The PDK used here is IHP SG13G2 with a modified .lib file: the timing, capacitance and power values were changed, while the .lef, .gds and wire RC files are unchanged. All results below are for the modified .lib, and differ from what the original PDK gives.

--- config.mk ---
export PLATFORM = ihp-sg13g2
export DESIGN_NAME = pipe_5_norm_round
export DESIGN_NICKNAME = d
export VERILOG_FILES = /design/src/rtl/fp_dp_pkg.sv /design/src/rtl/lzd52.sv /design/src/rtl/pipe_5_norm_round.sv
export SDC_FILE = /design/constraint.sdc
export NUM_CORES = 1
export LEC_CHECK = 0
export ABC_AREA = 1
export BUFFER_PORTS_ARGS = -buffer_cell sg13g2_buf_2
export CAP_MARGIN = 20
export CORE_MARGIN = 20
export CORE_UTILIZATION = 55
export DETAILED_ROUTE_END_ITERATION = 8
export HOLD_SLACK_MARGIN = 0.03
export LIB_FILES = /design/modified/sg13g2_stdcell_typ_1p20V_25C.lib
export PLACE_DENSITY = 0.75
export SLEW_MARGIN = 0
export SYNTH_ARGS = -nofsm -noshare
export SYNTH_HDL_FRONTEND = slang
export SYNTH_SLANG_ARGS = --single-unit
--- constraint.sdc ---
create_clock -name clk -period 5.15 [get_ports clk]
set_input_delay 1.03 -clock clk [delete_from_list [all_inputs] [get_ports clk]]
set_output_delay 1.03 -clock clk [all_outputs]
set_load 0.02 [all_outputs]
--- src/rtl/fp_dp_pkg.sv ---
// Shared definitions for the dot-product floating-point pipe: field widths,
// the packed binary32 layout and the special exponent/NaN encodings.
package fp_dp_pkg;

    localparam int EXP_W    = 8;
    localparam int MAN_W    = 23;
    localparam int BIAS     = 127;
    localparam int SUM_W    = 52;
    localparam int NORM_POS = 46;

    typedef struct packed {
        logic             sign;
        logic [EXP_W-1:0] exp;
        logic [MAN_W-1:0] frac;
    } fp32_t;

    localparam logic [EXP_W-1:0] INF_EXP = 8'hFF;
    localparam fp32_t QNAN = '{sign: 1'b0, exp: 8'hFF, frac: 23'h400000};

endpackage

--- src/rtl/lzd52.sv ---
// Combinational leading-one detector for a 52-bit magnitude, built as a
// three-level tree of 4-bit detectors over a zero-padded 64-bit word.
module lzd52 (
    input  logic [51:0] value,
    output logic [5:0]  index,
    output logic        zero
);

    function automatic logic [1:0] lzd4(input logic [3:0] v);
        if (v[3])      return 2'd3;
        else if (v[2]) return 2'd2;
        else if (v[1]) return 2'd1;
        else           return 2'd0;
    endfunction

    logic [63:0] padded;
    logic [15:0] nib_v;
    logic [1:0]  nib_pos [16];
    logic [3:0]  grp_v;
    logic [3:0]  grp_pos [4];
    logic [1:0]  grp_sel;
    logic [1:0]  top_sel;

    // Each group's position is its winning nibble index joined with that
    // nibble's local position; the top level repeats the trick over groups.
    always_comb begin
        padded  = {12'b0, value};
        grp_sel = 2'd0;
        for (int n = 0; n < 16; n++) begin
            nib_v[n]   = |padded[4*n +: 4];
            nib_pos[n] = lzd4(padded[4*n +: 4]);
        end
        for (int g = 0; g < 4; g++) begin
            grp_v[g]   = |nib_v[4*g +: 4];
            grp_sel    = lzd4(nib_v[4*g +: 4]);
            grp_pos[g] = {grp_sel, nib_pos[4*g + int'(grp_sel)]};
        end
        top_sel = lzd4(grp_v);
        index   = {top_sel, grp_pos[top_sel]};
        zero    = ~|grp_v;
    end

endmodule

--- src/rtl/pipe_5_norm_round.sv ---
// Normalise, round-to-nearest-even and pack the dot-product sum as binary32,
// in two handshaked register stages that can stall on downstream back-pressure.
module pipe_5_norm_round
    import fp_dp_pkg::*;
(
    input  logic             clk,
    input  logic             rst_n,
    input  logic             in_valid,
    output logic             in_ready,
    input  logic [SUM_W-1:0] sum_mul_all_pos,
    input  logic             sum_sign,
    input  logic [EXP_W-1:0] adder_exp_final,
    output logic             out_valid,
    input  logic             out_ready,
    output logic [31:0]      fp_result,
    output logic             exc_ovf,
    output logic             exc_unf
);

    logic [5:0]        msb;
    logic              sum_zero;
    logic [5:0]        shamt;
    logic [SUM_W-2:0]  mant_next;
    logic signed [9:0] exp_next;

    logic              v_a, sign_a, zero_a;
    logic [SUM_W-2:0]  mant_a;
    logic signed [9:0] exp_a;

    logic              v_b, ovf_b, unf_b;
    fp32_t             res_b;

    logic              a_load, b_load;
    logic [MAN_W-1:0]  frac_pre;
    logic              guard, sticky, round_up;
    logic [MAN_W:0]    frac_sum;
    logic signed [9:0] exp_r;
    fp32_t             res_next;
    logic              ovf_next, unf_next;

    lzd52 u_lzd (
        .value (sum_mul_all_pos),
        .index (msb),
        .zero  (sum_zero)
    );

    // The leading one is shifted out to bit SUM_W-1 and is implicit, so only
    // the bits below it are kept.
    assign shamt     = 6'(SUM_W - 1) - msb;
    assign mant_next = (SUM_W-1)'(sum_mul_all_pos << shamt);
    assign exp_next  = 10'(adder_exp_final) + 10'(msb) - 10'(NORM_POS);

    assign b_load   = !v_b || out_ready;
    assign a_load   = !v_a || b_load;
    assign in_ready = a_load;

    always_ff @(posedge clk or negedge rst_n) begin
        if (!rst_n) begin
            v_a    <= 1'b0;
            mant_a <= '0;
            exp_a  <= '0;
            sign_a <= 1'b0;
            zero_a <= 1'b0;
        end else if (a_load) begin
            v_a <= in_valid;
            if (in_valid) begin
                mant_a <= mant_next;
                exp_a  <= exp_next;
                sign_a <= sum_sign;
                zero_a <= sum_zero;
            end
        end
    end

    always_comb begin
        frac_pre = mant_a[SUM_W-2 -: MAN_W];
        guard    = mant_a[SUM_W-2-MAN_W];
        sticky   = |mant_a[SUM_W-3-MAN_W:0];
        round_up = guard && (sticky || frac_pre[0]);
        frac_sum = {1'b0, frac_pre} + {{MAN_W{1'b0}}, round_up};
        exp_r    = exp_a + 10'(frac_sum[MAN_W]);
        res_next = '{sign: sign_a, exp: exp_r[EXP_W-1:0], frac: frac_sum[MAN_W-1:0]};
        ovf_next = 1'b0;
        unf_next = 1'b0;
        if (zero_a) begin
            res_next = '0;
        end else if (exp_r >= 10'sd255) begin
            res_next = '{sign: sign_a, exp: INF_EXP, frac: '0};
            ovf_next = 1'b1;
        end else if (exp_r <= 10'sd0) begin
            res_next = '{sign: sign_a, exp: '0, frac: '0};
            unf_next = 1'b1;
        end
    end

    // Result registers only move on a load, which keeps them frozen in a stall.
    always_ff @(posedge clk or negedge rst_n) begin
        if (!rst_n) begin
            v_b   <= 1'b0;
            res_b <= '0;
            ovf_b <= 1'b0;
            unf_b <= 1'b0;
        end else if (b_load) begin
            v_b <= v_a;
            if (v_a) begin
                res_b <= res_next;
                ovf_b <= ovf_next;
                unf_b <= unf_next;
            end
        end
    end

    assign out_valid = v_b;
    assign fp_result = res_b;
    assign exc_ovf   = v_b && ovf_b;
    assign exc_unf   = v_b && unf_b;

endmodule

--- ihp-sg13g2_excerpts/config.mk ---
# Some lines of ihp-sg13g2/config.mk
# A value set with ?= is a default, which the design's own settings replace.
export DONT_USE_CELLS += \
sg13g2_lgcp_1 \
sg13g2_sighold \
sg13g2_slgcp_1 \
sg13g2_dfrbp_2
export MIN_ROUTING_LAYER    ?= Metal2
export MAX_ROUTING_LAYER    ?= Metal5
--- ihp-sg13g2_excerpts/tech.lef ---
# Some lines of ihp-sg13g2/lef/sg13g2_tech.lef
LAYER Metal1
  TYPE ROUTING ;
  DIRECTION HORIZONTAL ;
  PITCH 0.42 ;
  WIDTH 0.16 ;
END Metal1
LAYER Metal2
  TYPE ROUTING ;
  DIRECTION VERTICAL ;
  PITCH 0.48 ;
  WIDTH 0.20 ;
END Metal2
LAYER Metal3
  TYPE ROUTING ;
  DIRECTION HORIZONTAL ;
  PITCH 0.42 ;
  WIDTH 0.20 ;
END Metal3
LAYER Metal4
  TYPE ROUTING ;
  DIRECTION VERTICAL ;
  PITCH 0.48 ;
  WIDTH 0.20 ;
END Metal4
LAYER Metal5
  TYPE ROUTING ;
  DIRECTION HORIZONTAL ;
  PITCH 0.42 ;
  WIDTH 0.20 ;
END Metal5
# Some lines of ihp-sg13g2/lef/sg13g2_stdcell.lef
SITE CoreSite
  CLASS CORE ;
  SIZE 0.48 BY 3.78 ;
END CoreSite
--- ihp-sg13g2_excerpts/setRC.tcl ---
# Some lines of ihp-sg13g2/setRC.tcl
# Resistance in kohm and capacitance in pF, per um of wire. Final timing uses extracted values instead.
set_layer_rc -layer Metal2 -resistance 2.53519E-03 -capacitance 1.69121E-04
set_layer_rc -layer Metal3 -resistance 1.54329E-03 -capacitance 1.82832E-04
set_layer_rc -layer Metal4 -resistance 6.31424E-04 -capacitance 1.66454E-04
set_layer_rc -layer Metal5 -resistance 6.84051E-04 -capacitance 8.57431E-05
set_wire_rc -signal -resistance 2.07259E-03 -capacitance 1.73072E-04
set_wire_rc -clock -resistance 2.48603E-03 -capacitance 1.44812E-04
--- ihp-sg13g2_excerpts/modified/cells.lib ---
/* modified .lib (not the original values) */
/* An excerpt, not the whole library; the values are the modified ones that the flow read. It holds,
   for a selection of cell families, the type with the most total area after synthesis of run 1.
   Some cells of the worst setup path after layout of run 1 are included. Delay tables are given for
   some arcs of that path, cut to the rows and columns near its slews and loads. Where several
   tables fit an arc's edges, the slowest sets its delay; tables that set no delay on this path are
   left out. Further tables are examples, with their first few index points only. Other cells,
   attributes and tables are omitted. */
/* /design/modified/sg13g2_stdcell_typ_1p20V_25C.lib (modified) */
library (sg13g2_stdcell_typ_1p20V_25C) {
  delay_model : table_lookup;
  capacitive_load_unit (1,pf);
  leakage_power_unit : "1pW";
  time_unit : "1ns";
  voltage_unit : "1V";
  nom_voltage : 1.2;
  power_lut_template (POWER_7x7ds1) {
    variable_1 : input_transition_time;
    variable_2 : total_output_net_capacitance;
  }
  lu_table_template (TIMING_DELAY_7x7ds1) {
    variable_1 : input_net_transition;
    variable_2 : total_output_net_capacitance;
  }
  power_lut_template (passive_POWER_7x1ds1) {
    variable_1 : input_transition_time;
  }
  cell (sg13g2_a21oi_1) {
    area : 9.072;
    cell_leakage_power : 77.8444;
    pin (Y) {
      direction : "output";
      function : "!((A1*A2)+B1)";
      max_capacitance : 0.3;
      timing () {
        related_pin : "B1";
        timing_sense : negative_unate;
        timing_type : combinational;
        when : "(A1 * !A2)";
        cell_fall (TIMING_DELAY_7x7ds1) {
          index_1 ("0.0186, 0.0966, 0.174");
          index_2 ("0.001, 0.0234");
          values ( \
            "0.0142471, 0.047586", \
            "0.028191, 0.0771347", \
            "0.0356111, 0.0992122" \
          );
        }
      }
    }
    pin (A1) {
      direction : "input";
      capacitance : 0.00301392;
      rise_capacitance : 0.00298592;
      fall_capacitance : 0.00304192;
    }
    pin (A2) {
      direction : "input";
      capacitance : 0.00304949;
      rise_capacitance : 0.00309582;
      fall_capacitance : 0.00300316;
    }
    pin (B1) {
      direction : "input";
      capacitance : 0.00287829;
      rise_capacitance : 0.0029488;
      fall_capacitance : 0.00280779;
    }
  }
  cell (sg13g2_and2_1) {
    area : 9.072;
    cell_leakage_power : 137.61;
    pin (X) {
      direction : "output";
      function : "(A*B)";
      max_capacitance : 0.3;
      timing () {
        related_pin : "A";
        timing_sense : positive_unate;
        timing_type : combinational;
        cell_rise (TIMING_DELAY_7x7ds1) {
          index_1 ("0.0186, 0.0966, 0.174");
          index_2 ("0.001, 0.0234");
          values ( \
            "0.051712, 0.105364", \
            "0.07682, 0.131231", \
            "0.0932966, 0.148352" \
          );
        }
      }
    }
    pin (A) {
      direction : "input";
      capacitance : 0.00244086;
      rise_capacitance : 0.0024426;
      fall_capacitance : 0.00243911;
    }
    pin (B) {
      direction : "input";
      capacitance : 0.00243468;
      rise_capacitance : 0.00248592;
      fall_capacitance : 0.00238343;
    }
  }
  cell (sg13g2_buf_1) {
    area : 7.2576;
    cell_leakage_power : 68.3965;
    pin (X) {
      direction : "output";
      function : "A";
      max_capacitance : 0.3;
    }
    pin (A) {
      direction : "input";
      capacitance : 0.00217285;
      rise_capacitance : 0.00220102;
      fall_capacitance : 0.00214469;
    }
  }
  cell (sg13g2_buf_2) {
    area : 9.072;
    pin (X) {
      direction : "output";
      function : "A";
      max_capacitance : 0.6;
      timing () {
        related_pin : "A";
        timing_sense : positive_unate;
        timing_type : combinational;
        cell_fall (TIMING_DELAY_7x7ds1) {
          index_1 ("0.0186, 0.0966, 0.174");
          index_2 ("0.001, 0.0468");
          values ( \
            "0.0445648, 0.0894746", \
            "0.07105, 0.116909", \
            "0.0884629, 0.135712" \
          );
        }
      }
    }
    pin (A) {
      direction : "input";
      capacitance : 0.00251449;
      rise_capacitance : 0.00255648;
      fall_capacitance : 0.0024725;
    }
  }
  cell (sg13g2_dfrbpq_1) {
    area : 48.9888;
    cell_leakage_power : 387.992;
    pin (Q) {
      direction : "output";
      function : "IQ";
      max_capacitance : 0.3;
      timing () {
        related_pin : "CLK";
        timing_sense : non_unate;
        timing_type : rising_edge;
        cell_rise (TIMING_DELAY_7x7ds1) {
          index_1 ("0.0186, 0.0966");
          index_2 ("0.001, 0.0234");
          values ( \
            "0.148496, 0.210478", \
            "0.184189, 0.246717" \
          );
        }
      }
    }
    pin (CLK) {
      direction : "input";
      capacitance : 0.00335131;
      rise_capacitance : 0.00359291;
      fall_capacitance : 0.00306944;
      internal_power () {
        rise_power (passive_POWER_7x1ds1) {
          index_1 ("0.0186, 0.0966");
          values ( \
            "0.0160179, 0.0154577" \
          );
        }
      }
    }
    pin (D) {
      direction : "input";
      capacitance : 0.00171774;
      rise_capacitance : 0.00170553;
      fall_capacitance : 0.00172996;
    }
    pin (RESET_B) {
      direction : "input";
      capacitance : 0.00615486;
      rise_capacitance : 0.00616687;
      fall_capacitance : 0.00614484;
    }
    ff (IQ,IQN) {
      clear : "RESET_B'";
      clocked_on : "CLK";
      next_state : "D";
    }
  }
  cell (sg13g2_inv_1) {
    area : 5.4432;
    cell_leakage_power : 47.8824;
    pin (Y) {
      direction : "output";
      function : "!(A)";
      max_capacitance : 0.3;
      timing () {
        related_pin : "A";
        timing_sense : negative_unate;
        timing_type : combinational;
        cell_rise (TIMING_DELAY_7x7ds1) {
          index_1 ("0.0186, 0.0966, 0.174");
          index_2 ("0.001, 0.0234");
          values ( \
            "0.0183026, 0.0755582", \
            "0.0354517, 0.113367", \
            "0.0440188, 0.143317" \
          );
        }
      }
    }
    pin (A) {
      direction : "input";
      capacitance : 0.00329757;
      rise_capacitance : 0.00335708;
      fall_capacitance : 0.00323807;
    }
  }
  cell (sg13g2_mux2_1) {
    area : 18.144;
    cell_leakage_power : 295.607;
    pin (X) {
      direction : "output";
      function : "(!S*A0)+(S*A1)";
      max_capacitance : 0.3;
      timing () {
        related_pin : "A1";
        timing_sense : positive_unate;
        timing_type : combinational;
        cell_fall (TIMING_DELAY_7x7ds1) {
          index_1 ("0.0186, 0.0966");
          index_2 ("0.001, 0.0234, 0.039");
          values ( \
            "0.0620758, 0.109932, 0.133942", \
            "0.082352, 0.13084, 0.154975" \
          );
        }
      }
    }
    pin (A0) {
      direction : "input";
      capacitance : 0.00367033;
      rise_capacitance : 0.00372637;
      fall_capacitance : 0.00361427;
    }
    pin (A1) {
      direction : "input";
      capacitance : 0.00380769;
      rise_capacitance : 0.00386351;
      fall_capacitance : 0.00375186;
    }
    pin (S) {
      direction : "input";
      capacitance : 0.00666641;
      rise_capacitance : 0.0067275;
      fall_capacitance : 0.00660532;
    }
  }
  cell (sg13g2_nand2_1) {
    area : 7.2576;
    cell_leakage_power : 74.746;
    pin (Y) {
      direction : "output";
      function : "!(A*B)";
      max_capacitance : 0.3;
      timing () {
        related_pin : "A";
        timing_sense : negative_unate;
        timing_type : combinational;
        cell_fall (TIMING_DELAY_7x7ds1) {
          index_1 ("0.0186, 0.0966, 0.174, 0.3294, 0.6408");
          index_2 ("0.001, 0.0234");
          values ( \
            "0.0174866, 0.0720024", \
            "0.0307001, 0.0960474", \
            "0.0381482, 0.116695", \
            "0.0483337, 0.14915", \
            "0.062778, 0.19704" \
          );
        }
      }
      internal_power () {
        related_pin : "B";
        rise_power (POWER_7x7ds1) {
          index_1 ("0.0186, 0.0966");
          index_2 ("0.001, 0.0234");
          values ( \
            "0.00255114, 0.0027441", \
            "0.00235163, 0.00256606" \
          );
        }
      }
    }
    pin (A) {
      direction : "input";
      capacitance : 0.00328996;
      rise_capacitance : 0.00333751;
      fall_capacitance : 0.00324241;
    }
    pin (B) {
      direction : "input";
      capacitance : 0.00339506;
      rise_capacitance : 0.00352947;
      fall_capacitance : 0.00326063;
    }
  }
  cell (sg13g2_nor2_1) {
    area : 7.2576;
    cell_leakage_power : 104.484;
    pin (Y) {
      direction : "output";
      function : "!(A+B)";
      max_capacitance : 0.3;
      timing () {
        related_pin : "B";
        timing_sense : negative_unate;
        timing_type : combinational;
        cell_fall (TIMING_DELAY_7x7ds1) {
          index_1 ("0.0186, 0.0966");
          index_2 ("0.001, 0.0234, 0.039");
          values ( \
            "0.0133826, 0.0449818, 0.0660087", \
            "0.0263499, 0.0730664, 0.0958865" \
          );
        }
      }
    }
    pin (A) {
      direction : "input";
      capacitance : 0.00297987;
      rise_capacitance : 0.00295194;
      fall_capacitance : 0.0030078;
    }
    pin (B) {
      direction : "input";
      capacitance : 0.00286068;
      rise_capacitance : 0.00293291;
      fall_capacitance : 0.00278843;
    }
  }
  cell (sg13g2_o21ai_1) {
    area : 9.072;
    cell_leakage_power : 162.099;
    pin (Y) {
      direction : "output";
      function : "!((A1+A2)*B1)";
      max_capacitance : 0.3;
      timing () {
        related_pin : "B1";
        timing_sense : negative_unate;
        timing_type : combinational;
        when : "(!A1 * A2)";
        cell_rise (TIMING_DELAY_7x7ds1) {
          index_1 ("0.0186, 0.0966, 0.174");
          index_2 ("0.001, 0.0234");
          values ( \
            "0.0146783, 0.0581633", \
            "0.0279955, 0.0824634", \
            "0.0350069, 0.102732" \
          );
        }
      }
      internal_power () {
        related_pin : "B1";
        rise_power (POWER_7x7ds1) {
          index_1 ("0.0186, 0.0966, 0.174");
          index_2 ("0.001, 0.0234");
          values ( \
            "0.00193328, 0.00251954", \
            "0.0017582, 0.0022501", \
            "0.00192746, 0.00208497" \
          );
        }
      }
    }
    pin (A1) {
      direction : "input";
      capacitance : 0.00387728;
      rise_capacitance : 0.00398381;
      fall_capacitance : 0.00377076;
    }
    pin (A2) {
      direction : "input";
      capacitance : 0.00384169;
      rise_capacitance : 0.00405667;
      fall_capacitance : 0.00362671;
    }
    pin (B1) {
      direction : "input";
      capacitance : 0.00369107;
      rise_capacitance : 0.00379456;
      fall_capacitance : 0.00358759;
    }
  }
  cell (sg13g2_or2_1) {
    area : 9.072;
    cell_leakage_power : 108.001;
    pin (X) {
      direction : "output";
      function : "(A+B)";
      max_capacitance : 0.3;
      timing () {
        related_pin : "A";
        timing_sense : positive_unate;
        timing_type : combinational;
        cell_rise (TIMING_DELAY_7x7ds1) {
          index_1 ("0.0186, 0.0966");
          index_2 ("0.001, 0.0234, 0.039");
          values ( \
            "0.0383294, 0.0831919, 0.112726", \
            "0.0636007, 0.108819, 0.13839" \
          );
        }
      }
    }
    pin (A) {
      direction : "input";
      capacitance : 0.00266625;
      rise_capacitance : 0.00265604;
      fall_capacitance : 0.00267645;
    }
    pin (B) {
      direction : "input";
      capacitance : 0.00248089;
      rise_capacitance : 0.00253688;
      fall_capacitance : 0.00242489;
    }
  }
  cell (sg13g2_xnor2_1) {
    area : 14.5152;
    cell_leakage_power : 190.872;
    pin (Y) {
      direction : "output";
      function : "!(A^B)";
      max_capacitance : 0.3;
      timing () {
        related_pin : "A";
        timing_sense : non_unate;
        timing_type : combinational;
        cell_rise (TIMING_DELAY_7x7ds1) {
          index_1 ("0.0186, 0.0966");
          index_2 ("0.001, 0.0234");
          values ( \
            "0.0386212, 0.132355", \
            "0.0581758, 0.155194" \
          );
        }
      }
    }
    pin (A) {
      direction : "input";
      capacitance : 0.00579044;
      rise_capacitance : 0.00582463;
      fall_capacitance : 0.00575626;
    }
    pin (B) {
      direction : "input";
      capacitance : 0.00524096;
      rise_capacitance : 0.0052629;
      fall_capacitance : 0.00521902;
    }
  }
}
# results with the modified .lib
; Word-level counts from Yosys, hierarchy flattened
; Index checks and enable logic that the tools add are counted.
[op_classes]
n_mux = 71
n_reduce_logical = 25
n_addsub = 7
n_shift = 1
order_cmp = 6
n_bitwise = 4
[op_table]
columns = op, n
row1 = >= comparator 32 x 5 -> 1 bit (second input constant), 3
row2 = 2-to-1 mux 2 bit, 40
row3 = NOT 32 bit, 2
row4 = 2-to-1 mux 31 bit, 2
row5 = OR reduction 52 bit, 1
row6 = left shift 52 x 6 -> 51 bit, 1
row7 = OR reduction 4 bit, 10
row8 = 2-to-1 mux 32 bit, 1
row9 = NOT 2 -> 32 bit, 1
row10 = OR reduction 16 bit, 2
row11 = OR reduction 27 bit, 1
row12 = adder 23 x 1 -> 24 bit, 1
row13 = binary-select mux 2 bit (select 4 bit), 3
row14 = 2-to-1 mux 1 bit, 22
row15 = adder 10 x 1 -> 10 bit, 1
row16 = >= comparator 10 x 9 -> 1 bit (second input constant), 1
row17 = <= comparator 10 x 1 -> 1 bit (second input constant), 1
row18 = subtractor 9 x 6 -> 10 bit (second input constant), 1
row19 = adder 8 x 6 -> 9 bit, 1
row20 = binary-select mux 4 bit (select 2 bit), 1
row21 = 2-to-1 mux 4 bit, 2
row22 = subtractor 6 bit (first input constant), 1
row23 = adder 4 x 2 -> 5 bit (first input constant), 1
row24 = adder 3 x 2 -> 4 bit (first input constant), 1
row25 = 6 further kinds, 13
[word_totals]
inputBits = 65
word_cells = 125
register_bits = 99

; Longest topological paths before layout
; Gate-level depths: netlist of run 1.
[depth]
ltp_word = 14
ltp_mapped = 27

; Hierarchy
; A second synthesis of run 1 with hierarchy kept.
[unflattened]
hier_cells = 1314
hier_area_um2 = 15176.9
[modules_own_cells]
columns = mod, instances, cells_per_inst, area_each_um2
row1 = pipe_5_norm_round, 1, 1176, 14006.6
row2 = lzd52, 1, 138, 1170.3

; Worst setup path before layout of run 1
; OpenSTA, ideal clock, no wires.
[synth_path]
path_kind = input-to-reg
start = input sum_mul_all_pos[30]
end = register mant_a[49]
required_time_ns = 5.035
stages = 21
slack_ns = 2.722
arrival_ns = 2.313
setup_time_ns = 0.115
cell_sequence = nor4_1 > nand2_1 > inv_1 > nand2_1 > a21oi_1 > inv_1 > o21ai_1 > nand2_1 > nand2_1 > buf_2 > buf_2 > buf_2 > buf_1 > nand2_1 > o21ai_1 > mux2_1 > nand2_1 > o21ai_1 > nor2_1 > nor4_1 > a22oi_1
[synth_between]
elab_chain_cells = 12
[synth_rtl]
columns = element, line_no
row1 = "start, declared", pipe_5_norm_round.sv:10  ; input logic [SUM_W-1:0] sum_mul_all_pos,
row2 = OR reduction 4 bit, lzd52.sv:30  ; nib_v[n] = |padded[4*n +: 4];
row3 = 2-to-1 mux 2 bit, lzd52.sv:10  ; if (v[3]) return 2'd3;
row4 = adder 3 x 2 -> 4 bit, lzd52.sv:36  ; grp_pos[g] = {grp_sel, nib_pos[4*g + int'(grp_sel)]};
row5 = NOT 32 bit (implied by the code), lzd52.sv:36
row6 = binary-select mux 2 bit (select 4 bit), lzd52.sv:36
row7 = 2-to-1 mux 2 bit (implied by the code) (2 in series), lzd52.sv:36
row8 = binary-select mux 4 bit (select 2 bit), lzd52.sv:39  ; index = {top_sel, grp_pos[top_sel]};
row9 = 2-to-1 mux 4 bit (implied by the code) (2 in series), lzd52.sv:39
row10 = subtractor 6 bit, pipe_5_norm_round.sv:49  ; assign shamt = 6'(SUM_W - 1) - msb;
row11 = left shift 52 x 6 -> 51 bit *, pipe_5_norm_round.sv:50  ; assign mant_next = (SUM_W-1)'(sum_mul_all_pos << shamt);
row12 = "end signal, assigned", pipe_5_norm_round.sv:67  ; mant_a <= mant_next;
row13 = "end, declared", pipe_5_norm_round.sv:27  ; logic [SUM_W-2:0] mant_a;
; Mark *: on every way between the ends. The rest lies on a longest branch, timed or not. The select of a mux whose other input is x is not followed.
; A chain may end at the register's enable or synchronous reset.

; Worst setup path in the final report of run 1
[layout_path]
start = input sum_mul_all_pos[30]
end = register mant_a[46]
; Same word-level chain as after synthesis.

; Use of the excerpt's cells after synthesis of run 1
[synth_cell_usage]
columns = cell_type, n, total_area_um2
row1 = dfrbpq_1, 99, 4849.9
row2 = nand2_1, 294, 2133.7
row3 = o21ai_1, 229, 2077.5
row4 = nor2_1, 149, 1081.4
row5 = inv_1, 157, 854.6
row6 = a21oi_1, 64, 580.6
row7 = buf_1, 59, 428.2
row8 = mux2_1, 12, 217.7
row9 = xnor2_1, 15, 217.7
row10 = buf_2, 8, 72.6
row11 = and2_1, 3, 27.2
row12 = or2_1, 1, 9.1
row13 = types not in the excerpt (20), 202, 2162.4
row14 = all cells, 1292, 14712.6

; Worst setup path after layout of run 1, arc by arc
; Extracted parasitics: loads include the wires, and delays are computed at the effective capacitance, not at the whole load.
[layout_path_start]
path_kind = input-to-reg
input_arrival_ns = 1.0300
[layout_path_arcs]
columns = cell_type, arc, edge_in_out, wire_delay_in_ns, input_slew_ns, load_cap_pF, cell_delay_ns
row1 = buf_2, A to X, fall to fall, 0.0001, 0.0001, 0.0167, 0.0536
row2 = nor4_1, A to Y, fall to rise, 0.0001, 0.0270, 0.0155, 0.1778
row3 = nand2_1, A to Y, rise to fall, 0.0003, 0.1870, 0.0096, 0.0697
row4 = inv_1, A to Y, fall to rise, 0.0001, 0.0531, 0.0085, 0.0480
row5 = nand2_1, A to Y, rise to fall, 0.0000, 0.0418, 0.0216, 0.0744
row6 = a21oi_1, A2 to Y, fall to rise, 0.0002, 0.0772, 0.0361, 0.1820
row7 = inv_1, A to Y, rise to fall, 0.0006, 0.2021, 0.0123, 0.0958
row8 = o21ai_1, B1 to Y, fall to rise, 0.0001, 0.0706, 0.0048, 0.0322
row9 = nand2_1, B to Y, rise to fall, 0.0000, 0.0495, 0.0085, 0.0449
row10 = nand2_1, A to Y, fall to rise, 0.0001, 0.0350, 0.0289, 0.0644
row11 = buf_1, A to X, rise to rise, 0.0003, 0.0738, 0.0213, 0.0971
row12 = buf_1, A to X, rise to rise, 0.0004, 0.0690, 0.0280, 0.1094
row13 = buf_1, A to X, rise to rise, 0.0002, 0.0876, 0.0344, 0.1284
row14 = buf_1, A to X, rise to rise, 0.0003, 0.1064, 0.0265, 0.1171
row15 = nand2_1, A to Y, rise to fall, 0.0001, 0.0834, 0.0042, 0.0376
row16 = o21ai_1, B1 to Y, fall to rise, 0.0000, 0.0270, 0.0088, 0.0316
row17 = a21o_1, A1 to X, rise to rise, 0.0001, 0.0681, 0.0143, 0.0930
row18 = inv_1, A to Y, rise to fall, 0.0003, 0.0453, 0.0134, 0.0538
row19 = nand2_1, A to Y, fall to rise, 0.0001, 0.0457, 0.0045, 0.0240
row20 = o21ai_1, B1 to Y, rise to fall, 0.0000, 0.0242, 0.0137, 0.0484
row21 = mux2_1, A1 to X, fall to fall, 0.0002, 0.0566, 0.0116, 0.0947
row22 = nand2_1, A to Y, fall to rise, 0.0001, 0.0378, 0.0131, 0.0378
row23 = nor2_1, B to Y, rise to fall, 0.0002, 0.0417, 0.0042, 0.0224
row24 = nor4_1, D to Y, fall to rise, 0.0000, 0.0241, 0.0042, 0.0682
row25 = a21oi_1, B1 to Y, rise to fall, 0.0000, 0.0809, 0.0023, 0.0281
[layout_path_end]
arrival_ns = 2.8682
required_time_ns = 5.2348
slack_ns = 2.3666

# results with the modified .lib
==> impl_metrics.yaml, run 1 <==
global_route:
  grt_max_degree: 17
  grt_pass1_wl_mm: 50.6
  grt_pass1_vias: 8617
  grt_usage_pct: 10.1
  antenna_found_initial: 0
  grt_overflow: 0
sta:
  max_freq_mhz: 359
  hold_slack_ns: 0.238
  layout_worst_path_cycle_share_pct: 54.0
  drv_fanout: 1
  hold_viol_final: 0
  period_minus_slack_ns: 2.78
  setup_viol: 0
  worst_pin_slew_ns: 0.251
  drv_slew: 0
  finalClockSkew_ns: 0.0200
  grt_setup_unrepaired: "false"
  max-slew-margin-rel_pct: 90.0
  tns_ns: 0
cts:
  clkTransAtPathRegs_ns: 0.02
  clk_latency_ns: 0.21
  ctsResizeCount: 0
  cts_max_path_buffers: 2
  clkSinkCount: 99
  cts_hold_buf: 0
  cts_tree: "built"
  cts_setup_buffers: 0
  cts_made_buffers: 17
  cts-root-buf: "buf_8"
  htree_levels: 4
yosys:
  ys_warn_count: 1
  netlist_area_sq_mm: 0.0147
  synth_top_cell_by_area: "dfrbpq_1"
  synth_seq_cells: 99
  synth_area_per_cell_sq_um: 11.4
  ys_types: 32
  synthCells: 1292
  yosys-top-cells-area: "dfrbpq_1 (33%), nand2_1 (15%), o21ai_1 (14%)"
  yosysSeqAreaShare_pct: 33.0
  netlist.area_leader.share_pct: 33.0
  syn_nets: 1357
route:
  first_iter_violations: 573
  drt_pre_antenna_iters: 5
  routed_via_density: 6.03
  vias: 8789
  drc_errors: 0
  drtAntennaViolNets: 0
  routedWlPerCell_um: 21.9
  totalWireLength_mm: 31.9
placed_design:
  gp_congestion: 0.549
  place.detailed.hpwl_mm: 26.7
  numPortBuffers: 100
  placed_area_sq_mm: 0.0157
setup_path:
  path_class: "input pin to flop"
  worst_ep_required_time_ns: 5.23
  start_kind: "input pin"
  r2r_slack_ns: 2.91
  reg2reg_depth: 24
  critPathMaxFanout: 8
  startpoint: "sum_mul_all_pos[30]"
  worstPathArrival_ns: 2.87
  r2r-start: "mant_a[15]"
  rr_endpoint: "fp_result[7]"
  cp-end-kind: "flop"
  critPathCapture: "mant_a[46]"
flow_run:
  drv_cap: 0
outcome:
  outcome: "finished with violations"
  violations: "fanout limit"
floorplanning:
  initial_utilization_pct: 56.8
  core.rowCount: 42
  die_y_um: 204
  core_sq_mm: 0.0259
  boundaryPins: 101
  n_tap_cell: 0
  die_w_um: 204
  fp.dieArea_sq_mm: 0.0414
power_and_ir_drop:
  p_leak_nw: 582
  cellPowerDensity_mw_per_mm2: 226
  ir_worst_vdd_mv: 5.64
final_layout:
  stdcell_area_sq_mm: 0.0167
  multiInputGateArea_sq_mm: 0.00833
  diodes: 0
  drive_above_1_share_pct: 10.2
  fin_nets: 1511
  fillerInstances: 1450
  area_growth_pct: 13.3
  seqCellArea_sq_mm: 0.00485
hold_path:
  hold_path_class: "flop to flop"
## registers in the layout (all words and copies together) (netlist names)
register,flops
fp_result,32
zero_a,1
v_a,1
sign_a,1
exp_a,10
ovf_b,1
mant_a,51
out_valid,1
unf_b,1
## stage by stage
| stage | power (mW) | std cells | utilization [%] | worst slack, ns |
|---|---|---|---|---|
| final | 3.77 | 1457 | 64.4 | 2.37 |
| after floorplan | 2.30 | 1292 | - | 2.72 |
| after CTS | 3.78 | 1457 | 64.4 | 2.43 |
| after global routing | 3.89 | 1457 | 64.4 | 2.18 |
| after global placement | 2.50 | 1427 | 60.7 | 2.33 |
| after detailed placement | 2.51 | 1427 | 60.7 | 2.21 |
## synthesized netlist by cell type
cell type and n:
nand2_1 294, o21ai_1 229, inv_1 157, nor2_1 149, dfrbpq_1 99, a21oi_1 64
buf_1 59, nand3_1 52, nand2b_1 30, nor3_1 30, nor4_1 15, xnor2_1 15
nand4_1 13, mux2_1 12, nor2b_1 10, a22oi_1 9, buf_2 8, a221oi_1 6
nor2_2 6, nor3_2 6, a21o_1 4, nand2_2 4, xor2_1 4, and2_1 3
nand3b_1 3, buf_16 2, buf_4 2, buf_8 2, nor2b_2 2, and3_1 1
inv_2 1, or2_1 1
## per-layer routing
| metal | vias up | track usage, % | routed length (um) |
|---|---|---|---|
| Metal4 | 4 | 0.287 | 1430 |
| Metal3 | 253 | 17.0 | 15000 |
| Metal1 | 4587 | - | - |
| Metal2 | 3945 | 24.1 | 15500 |
| Metal5 | - | 0 | 8 |
## worst min-delay path by stage
stage / endpoint / cells after the start / startpoint / slack [ns]
floorplan: mant_a[10] / 2 / mant_a[10] / 0.22
global placement: mant_a[11] / 2 / mant_a[11] / 0.23
detailed placement: mant_a[0] / 2 / mant_a[0] / 0.23
CTS: mant_a[0] / 2 / mant_a[0] / 0.24
global route: mant_a[0] / 2 / mant_a[0] / 0.24
finish: fp_result[13] / 2 / fp_result[13] / 0.24
## cells in the final DEF (no fill, tap or decap), drive strengths merged
master | synthesis | final
nand2 | 298 | 298
buf | 73 | 238
o21ai | 229 | 229
inv | 158 | 158
nor2 | 155 | 155
dfrbpq | 99 | 99
a21oi | 64 | 64
nand3 | 52 | 52
nor3 | 36 | 36
nand2b | 30 | 30
nor4 | 15 | 15
xnor2 | 15 | 15
nand4 | 13 | 13
mux2 | 12 | 12
nor2b | 12 | 12
a22oi | 9 | 9
a221oi | 6 | 6
a21o | 4 | 4
xor2 | 4 | 4
nand3b | 3 | 3
and2 | 3 | 3
or2 | 1 | 1
and3 | 1 | 1
## report_power, final
part	internal [mW]	switching, mW
Combinational	0.292	0.371
Clock	1.02	0.250
Sequential	1.78	0.0564
Total	3.09	0.678
## cell families after synthesis
kind of cell	share of synthesized area [%]
XOR/XNOR	1.87
AND/OR/NAND/NOR	33.6
AO/OA/AOI/OAI	19.7
flip-flops	33.0
buffers and inverters	10.4
multiplexers	1.48
## worst max-delay path: stages
cell	delay (ns)
buf_2	0.05
nor4_1	0.18
nand2_1	0.07
inv_1	0.05
nand2_1	0.07
a21oi_1	0.18
inv_1	0.10
o21ai_1	0.03
nand2_1	0.04
nand2_1	0.06
buf_1	0.10
buf_1	0.11
buf_1	0.13
buf_1	0.12
nand2_1	0.04
o21ai_1	0.03
a21o_1	0.09
inv_1	0.05
nand2_1	0.02
o21ai_1	0.05
mux2_1	0.09
nand2_1	0.04
nor2_1	0.02
nor4_1	0.07
a21oi_1	0.03
## final cells by class
class	count	share of cell area, %
Clock buffer	30	5.63
Inverter	158	5.17
Multi-Input combinational cell	962	50.0
Sequential cell	99	29.1
Timing Repair Buffer	208	10.1
Note: power is estimated with default switching activity, not from simulation.
==> run 2, diff against run 1 <==
==> constraint.sdc (replaced) <==
create_clock -name clk -period 2.85 [get_ports clk]
set_input_delay 0.57 -clock clk [delete_from_list [all_inputs] [get_ports clk]]
set_output_delay 0.57 -clock clk [all_outputs]
set_load 0.02 [all_outputs]
# results with the modified .lib
==> run 2 against run 1 <==
  * The run still ends with fanout limit unresolved
  * Highest routed layer unchanged
  * First-iteration DRC count fell by 11%
  * Critical path depth did not move
  * Global-route usage rose by 0.18 points
  * Critical endpoint is now fp_result[7]
  * Wire length rose by 0.54%
  * Design area barely moved
  * Worst setup slack got worse by 1.7 ns
==> impl_metrics.yaml, run 2 (synthesis gave the netlist of run 1 again) <==
floorplanning:
  boundaryPins: 101
  initial_utilization_pct: 56.8
  n_tap_cell: 0
  fp.dieArea_sq_mm: 0.0414
  core_sq_mm: 0.0259
  core.rowCount: 42
  die_y_um: 204
  die_w_um: 204
cts:
  cts_tree: "built"
  clkTransAtPathRegs_ns: 0.02
  cts_hold_buf: 0
  ctsResizeCount: 0
  cts-root-buf: "buf_8"
  cts_setup_buffers: 0
  cts_max_path_buffers: 2
  htree_levels: 4
  cts_made_buffers: 17
  clk_latency_ns: 0.21
  clkSinkCount: 99
final_layout:
  fillerInstances: 1486
  layout_commonest_cell: "nand2_1"
  diodes: 0
  largest-register: "mant_a"
  largest_reg_flops: 51
  multiInputGateArea_sq_mm: 0.00833
  area_growth_pct: 13.4
  fin_nets: 1513
  final_cell_mix: "nand2_1 (294), o21ai_1 (229), inv_1 (157)"
  drive_above_1_share_pct: 10.3
  seqCellArea_sq_mm: 0.00485
route:
  routed_via_density: 5.97
  drc_errors: 0
  vias: 8704
  metal2Wirelength_mm: 15.3
  wl_metal3_mm: 14.8
  drtAntennaViolNets: 0
  routedWlPerCell_um: 21.9
  first_iter_violations: 511
  drt_pre_antenna_iters: 5
  wl_metal4_mm: 1.93
  totalWireLength_mm: 32.0
  top_layer: "Metal5"
outcome:
  violations: "fanout limit"
  outcome: "finished with violations"
setup_path:
  worst_ep_required_time_ns: 2.95
  worstPathArrival_ns: 2.29
  path_class: "flop to flop"
  crit_family: "simple AND/OR/NAND/NOR gates"
  worst-path-buf-inv: 2
  max_stage_delay_ns: 0.19
  critPathMaxFanout: 8
  slowest_stage: "dfrbpq_1"
  start_kind: "flop"
  cp-end-kind: "flop"
sta:
  setup_viol: 0
  hold_viol_final: 0
  grt_setup_unrepaired: "false"
  worst_pin_slew_ns: 0.247
  tns_ns: 0
  finalClockSkew_ns: 0.00934
  layout_worst_path_cycle_share_pct: 76.8
  period_minus_slack_ns: 2.19
  drv_fanout: 1
  max-slew-margin-rel_pct: 90.1
  max_freq_mhz: 457
  hold_slack_ns: 0.237
  drv_slew: 0
power_and_ir_drop:
  cellPowerDensity_mw_per_mm2: 408
  p_leak_nw: 570
  ir_worst_vdd_mv: 9.82
global_route:
  grt_pass1_wl_mm: 51.4
  grt_overflow: 0
  grt_usage_pct: 10.3
  antenna_found_initial: 0
  grt_max_degree: 17
  grt_pass1_vias: 8727
placed_design:
  place.detailed.hpwl_mm: 27.1
  numPortBuffers: 100
  gp_congestion: 0.553
flow_run:
  drv_cap: 0
hold_path:
  hold_path_class: "flop to flop"
run 2: cell count changes in the layout (fill, tap and decap cells not counted), sizes merged:
cell / change
buf: +2
run 2: path summary, 6_finish.rpt:
check                           startpoint             to  slack [ns]  depth (start not counted)
worst max-delay path            mant_a[14]   fp_result[7]        0.66                         25
worst min-delay path             mant_a[1]      mant_a[1]        0.24                          2
worst max register to register  mant_a[14]   fp_result[7]        0.66                         25
worst min register to register   mant_a[1]      mant_a[1]        0.24                          2
max in group asynchronous            rst_n  fp_result[15]        1.74                          4
min in group asynchronous            rst_n   fp_result[5]        0.55                          1
run 2: stage by stage:
stage	power (mW)	util, %	instance area, sq um	std cells	setup slack (ns)
floorplan	4.15	-	14700	1292	0.882
CTS	6.83	64.4	16700	1459	0.656
global route	7.02	64.4	16700	1459	0.392
detailed placement	4.53	60.8	15800	1429	0.514
global placement	4.51	60.8	15800	1429	0.585
finish	6.80	64.4	16700	1459	0.661
run 2: final cells by class:
type | instances | area share [%]
Clock buffer | 30 | 5.62
Inverter | 158 | 5.16
Multi-Input combinational cell | 962 | 49.9
Sequential cell | 99 | 29.1
Timing Repair Buffer | 210 | 10.2
run 2: power breakdown:
part           total [mW]  switching (mW)  internal, mW
clock network        2.28           0.446          1.84
logic                1.20           0.670         0.528
registers            3.32           0.103          3.22
total                6.80            1.22          5.58
run 2: tightest hold or removal path, stage by stage (launching register included):
cell and delay, ns:
dfrbpq_1 0.16, nand2_1 0.03, o21ai_1 0.02
run 2: routing by layer:
metal	track usage, %	up-vias
Metal4	0.329	4
Metal2	24.6	3840
Metal3	17.3	273
Metal1	-	4587
Metal5	0	-
==> run 3, diff against run 2 <==
--- a/config.mk
+++ b/config.mk
@@ -13,7 +13,7 @@
 export DETAILED_ROUTE_END_ITERATION = 8
 export HOLD_SLACK_MARGIN = 0.03
 export LIB_FILES = /design/modified/sg13g2_stdcell_typ_1p20V_25C.lib
-export PLACE_DENSITY = 0.75
+export PLACE_DENSITY = 0.78
 export SLEW_MARGIN = 0
 export SYNTH_ARGS = -nofsm -noshare
 export SYNTH_HDL_FRONTEND = slang
==> constraint.sdc (replaced) <==
create_clock -name clk -period 1.9 [get_ports clk]
set_input_delay 0.38 -clock clk [delete_from_list [all_inputs] [get_ports clk]]
set_output_delay 0.38 -clock clk [all_outputs]
set_load 0.02 [all_outputs]
# results with the modified .lib
==> run 3 against run 2 <==
  * The flow still finishes with violations (fanout limit)
  * Via count rose by 5.3%
  * Cell count rose by 4.5%
  * Register-to-register slack got worse by 0.56 ns
  * Wire length rose by 5.5%
  * First-iteration DRC count rose by 39%
  * Critical path type unchanged
  * Largest cell class unchanged
==> impl_metrics.yaml, run 3 (synthesis gave the netlist of run 1 again) <==
final_layout:
  largest_reg_flops: 51
  largest-register: "mant_a"
  diodes: 0
  fin_nets: 1579
  layout_commonest_cell: "nand2_1"
  fin_util_pct: 66.8
  area_growth_pct: 17.7
  drive_above_1_share_pct: 11.9
  final_cell_mix: "nand2_1 (294), o21ai_1 (229), inv_1 (157)"
outcome:
  violations: "fanout limit"
  outcome: "finished with violations"
cts:
  cts_made_buffers: 17
  clkSinkCount: 99
  clkTransAtPathRegs_ns: 0.02
  cts_max_path_buffers: 2
  cts_tree: "built"
  cts-root-buf: "buf_8"
  cts_hold_buf: 0
  htree_levels: 4
  clk_latency_ns: 0.20
global_route:
  grt_usage_pct: 10.7
  grt_pass1_wl_mm: 53.7
  grt_overflow: 0
  antenna_found_initial: 0
  grt_max_degree: 17
  grt_pass1_vias: 8938
setup_path:
  critPathMaxFanout: 7
  start_kind: "flop"
  r2r_slack_ns: 0.11
  worstPathArrival_ns: 1.89
  cp-end-kind: "flop"
  path_class: "flop to flop"
  worst_ep_required_time_ns: 1.99
sta:
  period_minus_slack_ns: 1.79
  setup_viol: 0
  finalClockSkew_ns: 0.00520
  tns_ns: 0
  grt_setup_unrepaired: "true"
  drv_fanout: 1
  max-slew-margin-rel_pct: 90.9
  drv_slew: 0
  worst_pin_slew_ns: 0.229
  hold_viol_final: 0
  max_freq_mhz: 557
  layout_worst_path_cycle_share_pct: 94.4
route:
  drc_errors: 0
  wl_metal3_mm: 15.3
  totalWireLength_mm: 33.8
  vias: 9168
  routed_via_density: 6.01
  top_layer: "Metal5"
  first_iter_violations: 710
  drt_pre_antenna_iters: 5
  drtAntennaViolNets: 0
  metal2Wirelength_mm: 16.4
  wl_metal4_mm: 2.02
  routedWlPerCell_um: 22.1
floorplanning:
  core_sq_mm: 0.0259
  die_y_um: 204
  fp.dieArea_sq_mm: 0.0414
  core.rowCount: 42
  die_w_um: 204
  boundaryPins: 101
  n_tap_cell: 0
  initial_utilization_pct: 56.8
flow_run:
  drv_cap: 0
power_and_ir_drop:
  cellPowerDensity_mw_per_mm2: 597
  p_leak_nw: 550
  ir_worst_vdd_mv: 12.3
placed_design:
  numPortBuffers: 100
  place.detailed.hpwl_mm: 28.0
  gp_congestion: 0.559
hold_path:
  hold_path_class: "flop to flop"
==> run 3: cell types whose count changed in the layout (fill, tap and decap cells not counted), sizes merged <==
cell | before | now
buf | 240 | 306
==> run 3: worst paths after layout <==
path / to / startpoint / cells after the start
worst max-delay path: fp_result[20] / mant_a[18] / 26
worst min-delay path: mant_a[1] / mant_a[1] / 2
worst max register to register: fp_result[20] / mant_a[18] / 26
worst min register to register: mant_a[1] / mant_a[1] / 2
max in group asynchronous: mant_a[49] / rst_n / 4
min in group asynchronous: mant_a[33] / rst_n / 1
==> run 3: report_power, final <==
| part | internal, mW | switching [mW] |
|---|---|---|
| clock network | 2.75 | 0.685 |
| logic | 0.873 | 1.03 |
| registers | 4.83 | 0.159 |
| total | 8.46 | 1.88 |
==> run 3: worst max-delay path, cell delays in order (launching register included) <==
cell and delay, ns:
dfrbpq_1 0.18, nor2_1 0.03, nand2_1 0.03, nor2_2 0.02, nand2_2 0.02, nor2_2 0.03
nor3_2 0.07, nand4_1 0.10, nor3_2 0.09, nand4_1 0.11, nor3_2 0.07, nand4_1 0.11
nor3_2 0.06, nand4_1 0.08, buf_1 0.07, nor2_1 0.06, nand3_1 0.08, nor2b_2 0.05
nand3_1 0.04, nand2_1 0.02, nand2_1 0.04, nand3_1 0.03, nor2_1 0.02, nor2b_2 0.08
buf_2 0.10, nand3_1 0.06, nand2_1 0.03
==> run 3: metal layers <==
| layer | vias to the layer above | track usage, % |
|---|---|---|
| Metal5 | - | 0 |
| Metal4 | 3 | 0.149 |
| Metal3 | 329 | 17.6 |
| Metal2 | 4094 | 26.1 |
| Metal1 | 4742 | - |
==> run 3: cell type report <==
cell class              count  area (sq um)
fillers                  1389          8590
inverters                 158           862
clock buffers              30           938
flip-flops and latches     99          4850
repair buffers            276          2330
multi-input cells         962          8340
==> run 3: through the flow <==
step	total power [mW]	area (sq um)	instances	setup slack [ns]	hold WS, ns
floorplan	6.23	14700	1292	0.122	0.224
global placement	6.85	16300	1481	0.0449	0.232
detailed placement	6.88	16300	1481	-0.0381	0.233
CTS	10.3	17200	1511	0.0515	0.239
global route	10.7	17300	1525	-0.0772	0.247
finish	10.3	17300	1525	0.106	0.238
==> run 3: timing repair <==
item / in CTS / in global routing
setup endpoints to repair: 0 / 33
setup buffers: 0 / 14
resized for setup: 0 / 3
